File: src/rtl/johnson_counter_param.sv
// Parametrised Johnson (twisted-ring) counter with up/down, enable,
// validated parallel load, registered phase index and wrap pulse.
module johnson_counter_param #(
  parameter int WIDTH = 4,
  localparam int PW = $clog2(2*WIDTH)
) (
  input  logic             clk,
  input  logic             rst,
  input  logic             en,
  input  logic             dir,
  input  logic             load,
  input  logic [WIDTH-1:0] load_val,
  output logic [WIDTH-1:0] q,
  output logic [PW-1:0]    phase,
  output logic             wrap,
  output logic             load_err
);

  localparam logic [PW-1:0] LAST = PW'(2*WIDTH-1);
  localparam logic [PW-1:0] MID  = PW'(WIDTH);

  logic [WIDTH-2:0] bnd;
  logic [PW:0]      ones;
  logic             legal;
  logic [PW-1:0]    lv_phase;

  logic [WIDTH-1:0] q_nxt;
  logic [PW-1:0]    phase_nxt;
  logic             wrap_nxt;
  logic             err_nxt;

  // Legal codes have at most one boundary between adjacent bits.
  always_comb begin
    bnd   = load_val[WIDTH-1:1] ^ load_val[WIDTH-2:0];
    legal = (bnd & (bnd - 1'b1)) == '0;
    ones  = '0;
    for (int i = 0; i < WIDTH; i++)
      ones = ones + (PW+1)'(load_val[i]);
    if (load_val[0])
      lv_phase = PW'(ones);
    else if (ones == '0)
      lv_phase = '0;
    else
      lv_phase = PW'((PW+1)'(2*WIDTH) - ones);
  end

  always_comb begin
    q_nxt     = q;
    phase_nxt = phase;
    wrap_nxt  = 1'b0;
    err_nxt   = 1'b0;
    if (load) begin
      if (legal) begin
        q_nxt     = load_val;
        phase_nxt = lv_phase;
      end else begin
        err_nxt = 1'b1;
      end
    end else if (en) begin
      if (dir) begin
        q_nxt     = {~q[0], q[WIDTH-1:1]};
        phase_nxt = (phase == '0) ? LAST : phase - 1'b1;
      end else begin
        q_nxt     = {q[WIDTH-2:0], ~q[WIDTH-1]};
        phase_nxt = (phase == LAST) ? '0 : phase + 1'b1;
      end
      wrap_nxt = (q_nxt == '0);
    end
  end

  always_ff @(posedge clk or posedge rst) begin
    if (rst) begin
      q        <= '1;
      phase    <= MID;
      wrap     <= 1'b0;
      load_err <= 1'b0;
    end else begin
      q        <= q_nxt;
      phase    <= phase_nxt;
      wrap     <= wrap_nxt;
      load_err <= err_nxt;
    end
  end

endmodule

File: config.mk
export PLATFORM = asap7
export DESIGN_NAME = johnson_counter_param
export DESIGN_NICKNAME = d
export VERILOG_FILES = /design/src/rtl/johnson_counter_param.sv
export SDC_FILE = /design/constraint.sdc
export NUM_CORES = 1
export LEC_CHECK = 0
export ABC_AREA = 1
export BUFFER_PORTS_ARGS = -buffer_cell BUFx2_ASAP7_75t_R
export CORE_MARGIN = 1.2
export CORE_UTILIZATION = 60
export CORNER = TC
export CTS_BUF_LIST = BUFx4_ASAP7_75t_R BUFx8_ASAP7_75t_R
export CTS_CLUSTER_SIZE = 28
export DETAILED_ROUTE_END_ITERATION = 8
export PLACE_DENSITY = 0.86
export SLEW_MARGIN = 0
export SYNTH_ARGS = -nofsm -noshare
export SYNTH_HDL_FRONTEND = slang
export SYNTH_SLANG_ARGS = --single-unit
File: constraint.sdc
# times in ps, capacitances in fF
create_clock -name clk -period 389 [get_ports clk]
set_input_delay 38.9 -clock clk [delete_from_list [all_inputs] [get_ports clk]]
set_output_delay 38.9 -clock clk [all_outputs]
set_load 5 [all_outputs]
# After elaboration in Yosys (flattened, before gate mapping)
# Cells that the tools add are included.
[classes]
add_sub_neg = 7
n_bitwise = 4
eq_ne = 2
n_mux = 18
n_reduce_logical = 6
[op_table]
columns = ["operator", "count"]
rows = [
  ["$mux W3", 8],
  ["$mux W4", 6],
  ["$logic_not A4 Y1", 2],
  ["$logic_not A3 Y1", 2],
  ["$sub A3 B1 Y3 const B", 2],
  ["$add A3 B1 Y4", 1],
  ["$mux W1", 4],
  ["$add A2 B1 Y3", 1],
  ["$add A3 B1 Y3 const B", 1],
  ["$and A3 B3 Y3", 1],
  ["$eq A3 B3 Y1 const B", 1],
  ["$sub A1 B3 Y3 const A", 1],
  ["$xor A3 B3 Y3", 1],
  ["$add A1 B1 Y2", 1],
  ["$ne A2 B1 Y1 const B", 1],
  ["$not A1 Y1", 2],
  ["$reduce_and A2 Y1", 1],
  ["$reduce_bool A2 Y1", 1],
]
[word_totals]
ff_bits = 9
input_bits = 9
elab_cells = 41

# Depth between registers and ports, before layout
# Gate-level depths: netlist (run 1).
[depth]
depth_word = 8
mapped_depth = 8

# Worst setup path before layout (run 1)
# No wires, ideal clock.
[synth_timing]
path_kind = "register -> register"
startpoint = "reg phase[0]"
endpoint = "reg phase[2]"
arrival_ps = 190.4
n_path_buf = 0
stages_incl_launch_ff = 7
path_slack_ps = 175.2
synth_period_minus_slack_ps = 213.8
cell_sequence = "DFFASRHQNx1 -> INVx1 -> OAI21x1 -> NAND2x1 -> AOI21x1 -> AOI21x1 -> OAI21x1"
[synth_via]
elab_chain_cells = 5
elab_cells_between_ends = 9
classes_between = "add/sub: 2; eq/ne: 1; mux: 5; reduce/logical: 1"
[synth_rtl]
columns = ["item", "line_no", "text"]
rows = [
  ["from (decl)", "14", "output logic [PW-1:0] phase,"],
  ["from (signal assigned)", "79", "phase <= phase_nxt;"],
  ["$add A3 B1 Y3, or another cell as far along", "65", "phase_nxt = (phase == LAST) ? '0 : phase + 1'b1;"],
  ["$mux W3, on equally long branches", "65, 62", ""],
  ["$mux W3 (*)", "60", "if (dir) begin"],
  ["$mux W3 (*)", "59", "end else if (en) begin"],
  ["$mux W3 (*)", "52", "if (load) begin"],
]
# Mark *: on every way between the ends. The rest lies on a longest branch, timed or not. The select of a mux whose other input is x is not followed.
# A chain may end at the register's enable or synchronous reset.

# Worst setup path after layout (run 1)
[layout_timing]
startpoint = "reg phase[0]"
endpoint = "out phase[0]"
# No word-level cell between the ends.

==> results of run 1 <==
## registers in the layout, indices dropped and copies added, names as in the netlist
signal,cells
load_err,1
phase,3
q,4
wrap,1
## worst register-to-register path, delay by kind of cell (launching register included)
family                 cells  stage delay (ps)
DFF                        1               76
AOI/OAI and AO/OA          4               68
buffers and inverters      1               30
and+or+nand+nor            1               14
## final timing paths
kind	end	slack (ps)
worst max-delay path	phase[0]	156
worst min-delay path	phase[1]	11
worst max register to register	phase[2]	180
worst min register to register	phase[1]	73
max in group asynchronous	q[2]	328
min in group clk	phase[1]	30
## cell usage in the layout (no fill, tap or decap)
cell type	Yosys	layout
NAND3x1	1	1
INVx2	4	4
OAI21x1	10	10
NAND2x1	10	10
XOR2x2	3	3
AO21x1	4	4
NOR2x2	3	3
NAND2x2	6	6
AND4x1	1	1
AOI22x1	1	1
TIEHIx1	1	9
NOR2x1	11	11
BUFx2	1	17
AND2x2	3	3
OAI22x1	1	1
AOI21x1	6	6
OA21x2	3	3
BUFx4	0	4
XNOR2x2	2	2
DFFASRHQNx1	9	9
INVx1	13	13
## kinds of logic after synthesis
group / share of synthesized area
AO/OA/AOI/OAI: 0.232
flip-flops: 0.281
AND/OR/NAND/NOR: 0.303
XOR/XNOR: 0.0660
buffers and inverters: 0.115
other: 0.00360
## layer usage
layer | track usage | wire length (um) | vias to the layer above | share of wire
M1 | - | - | 336 | -
M7 | 0 | 0 | - | 0
M4 | 0.0180 | 20 | 9 | 0.10
M2 | 0.115 | 72 | 463 | 0.37
M6 | 0 | 0 | 0 | 0
M3 | 0.106 | 95 | 38 | 0.48
M5 | 0.0290 | 8 | 0 | 0.041
## where the power goes
group / switching [mW] / internal [mW]
Clock: 0.00964 / 0.0183
Sequential: 0.00581 / 0.0290
Combinational: 0.0383 / 0.0224
Total: 0.0537 / 0.0697
## stage by stage
step | cell area [um2] | util
floorplan | 12.5 | -
global placement | 14.1 | 0.736
detailed placement | 14.1 | 0.736
CTS | 14.5 | 0.757
global route | 14.5 | 0.757
finish | 14.5 | 0.757
## cell type report
cell class                 count  area (um2)
clock buffer                   4       0.408
fill                         102        4.65
multi-input combinational     65        7.29
timing repair buffer          17        1.24
inverter                      17       0.802
tap                           32       0.933
tie                            9       0.394
sequential                     9        3.41
==> run metrics, run 1 <==
ys flop type DFFASRHQNx1; Critical Path End Type output pin; number of global-route vias before repair 826; # DRC 0; Setup TNS 0 ps; final net count around 130; worst slew pin tran 167 ps; number of synthesized register bits 9; ANT cells 0; DIE HEIGHT slightly below 7 um; Worst setup SP type flop; Critical Path Max Stage Delay 78 ps; Max Clock Skew 1.45 ps; Worst EP arrival 194 ps; area grow syn2layout 19.2%; Final GP Congestion 0.487; Clock Sinks 9; P_leak 9.05 nW; CTS tree done; Fmax 4.29 GHz; hold_ws 10.8 ps; ranking of synthesized cells by area DFFASRHQNx1, OAI21x1, NOR2x1; total CTS buffers 3; post-synthesis cell count 95; Final Max Tran Viols 0; final setup vio count 0; HP Class in2async; fin crit share 0.599; per-cell routed wire length between 1 and 1.5 um; cell count along the critical path 2; Max stage delay cell, worst path DFFASRHQNx1; row cnt 16; FF-to-FF path depth 6; Iteration-0 DRC Markers 12; Maximum Capacitance Violations 0; largest net degree at the start of global routing 13; Power Dens Cells 8530 mW/mm2; Hold Buf Count CTS 0; crit-path max FO 4; Largest delay share family, worst path flip-flops; clk slew on worst S/H paths between 10 and 15 ps; Die ar. approximately 48 um2; DRT antenna net count 0; Die X approximately 6.9 um; number of synthesis warnings 1; post-synthesis async set-or-reset flop share 1.00; root buf cell BUFx4; initial core utilization 0.635; vias per cell 5.53; post-synth top area cell DFFASRHQNx1; mapped cell area roughly 12 um2; fin crit period 233 ps; distinct cell type count after synthesis 21; cell count after placement ~150; first-pass GRT wire length 344 um; HPWL Detailed 167 um; top cell type's share of synthesized area 0.281; CORE AREA 19.1 um2; GRT Total Usage 0.0549; TritonRoute pass-1 iters 2; CP required 350 ps; CTS H-tree depth 1; crit path kind reg2out; top-count cell post-synth INVx1; status finished clean; share of cells above drive strength 1 0.372; Worst Path Buf+Inv 2; critical path, cell by cell INVx1 > BUFx2; register area share after synthesis 0.281; Peak VDD IR 0.00273 V; R2R Path Start phase[0]; Longest Clk Path Bufs 2; Final Hold Fails 0; WL final 197 um; Post-CTS Resized 0; DR vias 846; port bufs 17; synth cell count leaders INVx1, NOR2x1, NAND2x1, OAI21x1, DFFASRHQNx1; IO Count 18; Setup Fix Bufs, Post-CTS 0; fin worst setup slack ~160 ps; Worst slew margin 0.478; Power Total 0.123 mW; worst-skew pair later-pin latency approximately 47 ps; GRT overflow 0; final std cells w/o fill 153; synthesized area per cell 0.128 um2; Critical Path Start phase[0]; RSZ-0062 raised after global routing false; worst slack, placed 118 ps
(Power assumes the default switching activity.)
==> run 2, diff against run 1 <==
--- a/config.mk
+++ b/config.mk
@@ -8,12 +8,12 @@
 export ABC_AREA = 1
 export BUFFER_PORTS_ARGS = -buffer_cell BUFx2_ASAP7_75t_R
 export CORE_MARGIN = 1.2
-export CORE_UTILIZATION = 60
+export CORE_UTILIZATION = 57
 export CORNER = TC
 export CTS_BUF_LIST = BUFx4_ASAP7_75t_R BUFx8_ASAP7_75t_R
 export CTS_CLUSTER_SIZE = 28
 export DETAILED_ROUTE_END_ITERATION = 8
-export PLACE_DENSITY = 0.86
+export PLACE_DENSITY = 0.83
 export SLEW_MARGIN = 0
 export SYNTH_ARGS = -nofsm -noshare
 export SYNTH_HDL_FRONTEND = slang
==> constraint.sdc (replaced) <==
# times in ps, capacitances in fF
create_clock -name clk -period 240 [get_ports clk]
set_input_delay 24 -clock clk [delete_from_list [all_inputs] [get_ports clk]]
set_output_delay 24 -clock clk [all_outputs]
set_load 5 [all_outputs]
==> run 2 against run 1 <==
Worst hold slack improved by 0.99 ps. Cell count rose by 2.0%. Clock-buffer cell count did not move. Critical endpoint unchanged. Core utilization fell by 0.24 points. Sequential cell count did not move. Clock skew rose by 0.23 ps. Critical path type unchanged. Final area rose by 2.1%. Sequential power rose by 62%. Via count rose by 0.71%. Wire length rose by 9.6%. Global-route usage rose by 0.67 points. Largest power group unchanged. Non-clock buffer count rose by 3.
==> run metrics, run 2 (synthesis results as in run 1) <==
final net count 134; Post-CTS Resized 0; CP required 216 ps; R2R Path Start phase[0]; final setup vio count 0; total CTS buffers 3; Maximum Capacitance Violations 0; Setup TNS 0 ps; TritonRoute pass-1 iters 2; area grow syn2layout 21.7%; Die ar. approximately 49 um2; Worst Setup EP phase[0]; share of cells above drive strength 1 0.387; worst slew pin tran about 94 ps; IO Count 18; status finished clean; Placed Area 14.3 um2; port bufs 17; commonest non-fill, non-tap cell in the layout BUFx2; Final GP Congestion 0.472; vias per cell around 5.5; r2r setup slk 39 ps; fin crit share 0.897; Worst setup SP type flop; crit-path max FO 4; Max Clock Skew 1.68 ps; per-cell routed wire length 1.38 um; Longest Clk Path Bufs 2; GRT Total Usage 0.0615; Worst slew margin 0.706; P_leak about 9.4 nW; ANT cells 0; worst-skew pair later-pin latency around 47 ps; Critical Path Start phase[0]; DIE HEIGHT ~7.0 um; CORE AREA 19.6 um2; Biggest register q; crit path kind reg2out; DR vias 852; Finished Cell Area 14.8 um2; initial core utilization 0.620; worst r2r dst phase[2]; Fillers 113; HPWL Detailed 184 um; clk slew on worst S/H paths 15 ps; Power Dens Cells 13700 mW/mm2; root buf cell BUFx4; FF-to-FF path depth 6; WL final 216 um; Final Max Tran Viols 0; largest net degree at the start of global routing 11; CTS tree done; Peak VDD IR 0.00391 V; Fmax 4.65 GHz; worst slack, placed around 29 ps; Setup Fix Bufs, Post-CTS 0; fin worst setup slack 24.8 ps; Iteration-0 DRC Markers 13; HP Class in2async; number of global-route vias before repair 890; Largest register FFs 4; row cnt 16; CTS H-tree depth 1; RSZ-0062 raised after global routing false; DRT antenna net count 0; first-pass GRT wire length 390 um; Worst EP arrival 191 ps; Die X 7.02 um; # DRC 0; Critical Path End Type output pin; Clock Sinks 9; Final Hold Fails 0; fin crit period 215 ps; top flop regs q x4, phase x3; GRT overflow 0; commonest cells after routing, fill and taps aside BUFx2, INVx1, NOR2x1
## run 2: worst max-delay path, cell delays in order (launching register included)
cell	delay [ps]
DFFASRHQNx1	77
INVx1	31
BUFx2	35
## run 2: worst min-delay path by stage
stage / startpoint / to / slack [ps] / depth (start not counted)
finish: rst / phase[0] / 12 / 3
global route: rst / phase[0] / 14 / 3
CTS: rst / phase[0] / 13 / 3
detailed placement: rst / phase[1] / 47 / 2
global placement: rst / phase[1] / 47 / 2
floorplan: rst / load_err / 25 / 1
## run 2: repair_timing
item                                   4_1_cts  5_1_grt
hold buffers                                 1        0
setup endpoints to repair                    0        0
endpoints found under the hold margin        4        0
## run 2: through the flow
stage | cells | power, mW | utilization | hold slack [ps]
after global placement | 151 | 0.157 | 0.730 | 46.7
after floorplan | 103 | 0.141 | - | 24.6
after CTS | 156 | 0.204 | 0.754 | 12.8
after detailed placement | 151 | 0.158 | 0.730 | 47.4
after global routing | 156 | 0.211 | 0.754 | 14.4
final | 156 | 0.203 | 0.754 | 11.8
## run 2: final cells by class
class / instances / area, um2 / share of cell area
tie cells: 9 / 0.394 / 0.0266
clock buffers: 4 / 0.408 / 0.0276
flip-flops and latches: 9 / 3.41 / 0.231
repair buffers: 20 / 1.55 / 0.105
inverters: 17 / 0.802 / 0.0542
multi-input cells: 65 / 7.29 / 0.493
well taps: 32 / 0.933 / 0.0631
## run 2: metal layers
metal | routed length [um] | GRT usage | vias to the layer above | part of all wire
M7 | 0 | 0 | - | 0
M6 | 0 | 0 | 0 | 0
M5 | 6 | 0.0207 | 0 | 0.028
M4 | 23 | 0.0252 | 10 | 0.11
M3 | 114 | 0.131 | 57 | 0.53
M2 | 72 | 0.122 | 443 | 0.33
M1 | - | - | 342 | -
## run 2: where the power goes
part / switching, mW / internal, mW
clock network: 0.0158 / 0.0296
registers: 0.00951 / 0.0471
logic: 0.0627 / 0.0381
total: 0.0880 / 0.115
==> run 3, diff against run 2 <==
--- a/config.mk
+++ b/config.mk
@@ -8,12 +8,11 @@
 export ABC_AREA = 1
 export BUFFER_PORTS_ARGS = -buffer_cell BUFx2_ASAP7_75t_R
 export CORE_MARGIN = 1.2
-export CORE_UTILIZATION = 57
+export CORE_UTILIZATION = 55
 export CORNER = TC
-export CTS_BUF_LIST = BUFx4_ASAP7_75t_R BUFx8_ASAP7_75t_R
 export CTS_CLUSTER_SIZE = 28
 export DETAILED_ROUTE_END_ITERATION = 8
-export PLACE_DENSITY = 0.83
+export PLACE_DENSITY = 0.8
 export SLEW_MARGIN = 0
 export SYNTH_ARGS = -nofsm -noshare
 export SYNTH_HDL_FRONTEND = slang
==> run 3 against run 2 <==
Clock-buffer cell count unchanged. Non-clock buffer count unchanged. Via count decreased by 4.0%. Clock skew decreased by 1.3 ps. Sequential cell count unchanged. Cell count unchanged. Highest routed layer unchanged.
==> run metrics, run 3 (synthesis results as in run 1) <==
Hold Buf Count CTS 0; P_leak 9.15 nW; share of cells above drive strength 1 0.387; Fillers between 100 and 150; largest net degree at the start of global routing 11; CP required 216 ps; Peak VDD IR roughly 0.004 V; Worst slew margin 0.711; WL final 197 um; Fmax approximately 4.8 GHz; Clock Sinks 9; HPWL Detailed 169 um; Worst setup SP type flop; Setup TNS 0 ps; FF-to-FF path depth 6; Largest register FFs 4; commonest non-fill, non-tap cell in the layout BUFx2; worst-skew pair later-pin latency 39 ps; initial core utilization 0.605; fin crit share 0.865; DR top layer M5; # DRC 0; CTS tree done; crit-path max FO 4; clk slew on worst S/H paths 20 ps; Iteration-0 DRC Markers 6; final net count 134; per-cell routed wire length between 1 and 1.5 um; M2 WL 80 um; CORE AREA 20.1 um2; Final GP Congestion 0.471; worst r2r dst phase[2]; worst slew pin tran 92.5 ps; Max Clock Skew ~0.42 ps; r2r setup slk 40 ps; GRT Total Usage 0.0522; final std cells w/o fill 156; Biggest register q; Worst EP arrival 183 ps; DRT antenna net count 0; root buf cell BUFx2; commonest cells after routing, fill and taps aside BUFx2, INVx1, NOR2x1; HP Class in2async; Die ar. 50.4 um2; port bufs 17; DIE HEIGHT 7.10 um; RSZ-0062 raised after global routing false; ANT cells 0; GRT overflow 0; Final Max Tran Viols 0; Final Hold Fails 0; vias per cell around 5.2; status finished clean; number of global-route vias before repair 806; Power Total 0.190 mW; Setup Fix Bufs, Post-CTS 0; fin crit period 207 ps; IO Count 18; final setup vio count 0; Power Dens Cells 13000 mW/mm2; row cnt 16; Die X approximately 7 um; first-pass GRT wire length roughly 340 um; routed wl M4 15 um; Longest Clk Path Bufs 2; total CTS buffers 3; area grow syn2layout 20.4%; top flop regs q x4, phase x3; M3 wire length 93 um; DR vias between 800 and 900; R2R Path Start phase[0]; hold_ws around 0.6 ps; Maximum Capacitance Violations 0; crit path kind reg2out; CTS H-tree depth 1; Post-CTS Resized 0; Critical Path End Type output pin; cell count after placement ~150; TritonRoute pass-1 iters 2
-- run 3: cell types whose count changed in the layout (fill, tap and decap cells not counted) --
| cell | before | now |
|---|---|---|
| BUFx6f | 1 | 0 |
| BUFx2 | 18 | 21 |
| BUFx3 | 1 | 3 |
| BUFx4 | 4 | 0 |
-- run 3: layout make-up --
cell class	count	area, um2	area share
Sequential cell	9	3.41	0.233
Tie cell	9	0.394	0.0269
Timing Repair Buffer	20	1.50	0.103
Tap cell	32	0.933	0.0638
Clock buffer	4	0.292	0.0199
Multi-Input combinational cell	65	7.29	0.499
Inverter	17	0.802	0.0548
-- run 3: through the flow --
step	utilization	area (um2)	setup slack, ps
global route	0.729	14.6	27.0
floorplan	-	12.5	26.2
CTS	0.729	14.6	33.1
global placement	0.714	14.3	30.3
finish	0.729	14.6	32.5
detailed placement	0.714	14.3	29.5
-- run 3: routing by layer --
| layer | global-route usage | vias up |
|---|---|---|
| M3 | 0.101 | 36 |
| M2 | 0.121 | 433 |
| M4 | 0.0125 | 7 |
| M1 | - | 342 |
| M5 | 0.0205 | 0 |
| M7 | 0 | - |
| M6 | 0 | 0 |
-- run 3: report_power, final --
group / leakage [nW] / internal, mW / switching (mW)
registers: 1.52 / 0.0469 / 0.00934
logic: 7.35 / 0.0380 / 0.0621
clock network: 0.273 / 0.0169 / 0.0165
-- run 3: critical path: stages, from the launching register on --
cell and delay [ps]:
DFFASRHQNx1 79, INVx1 30, BUFx2 34
-- run 3: how the worst max path moves through the flow --
stage / from / to / slack (ps) / cells past startpoint
global placement: load / phase[1] / 30 / 7
detailed placement: load / q[0] / 30 / 8
floorplan: phase[0] / phase[2] / 26 / 6
finish: phase[0] / phase[0] / 33 / 2
global route: phase[0] / phase[0] / 27 / 2
CTS: phase[0] / phase[0] / 33 / 2
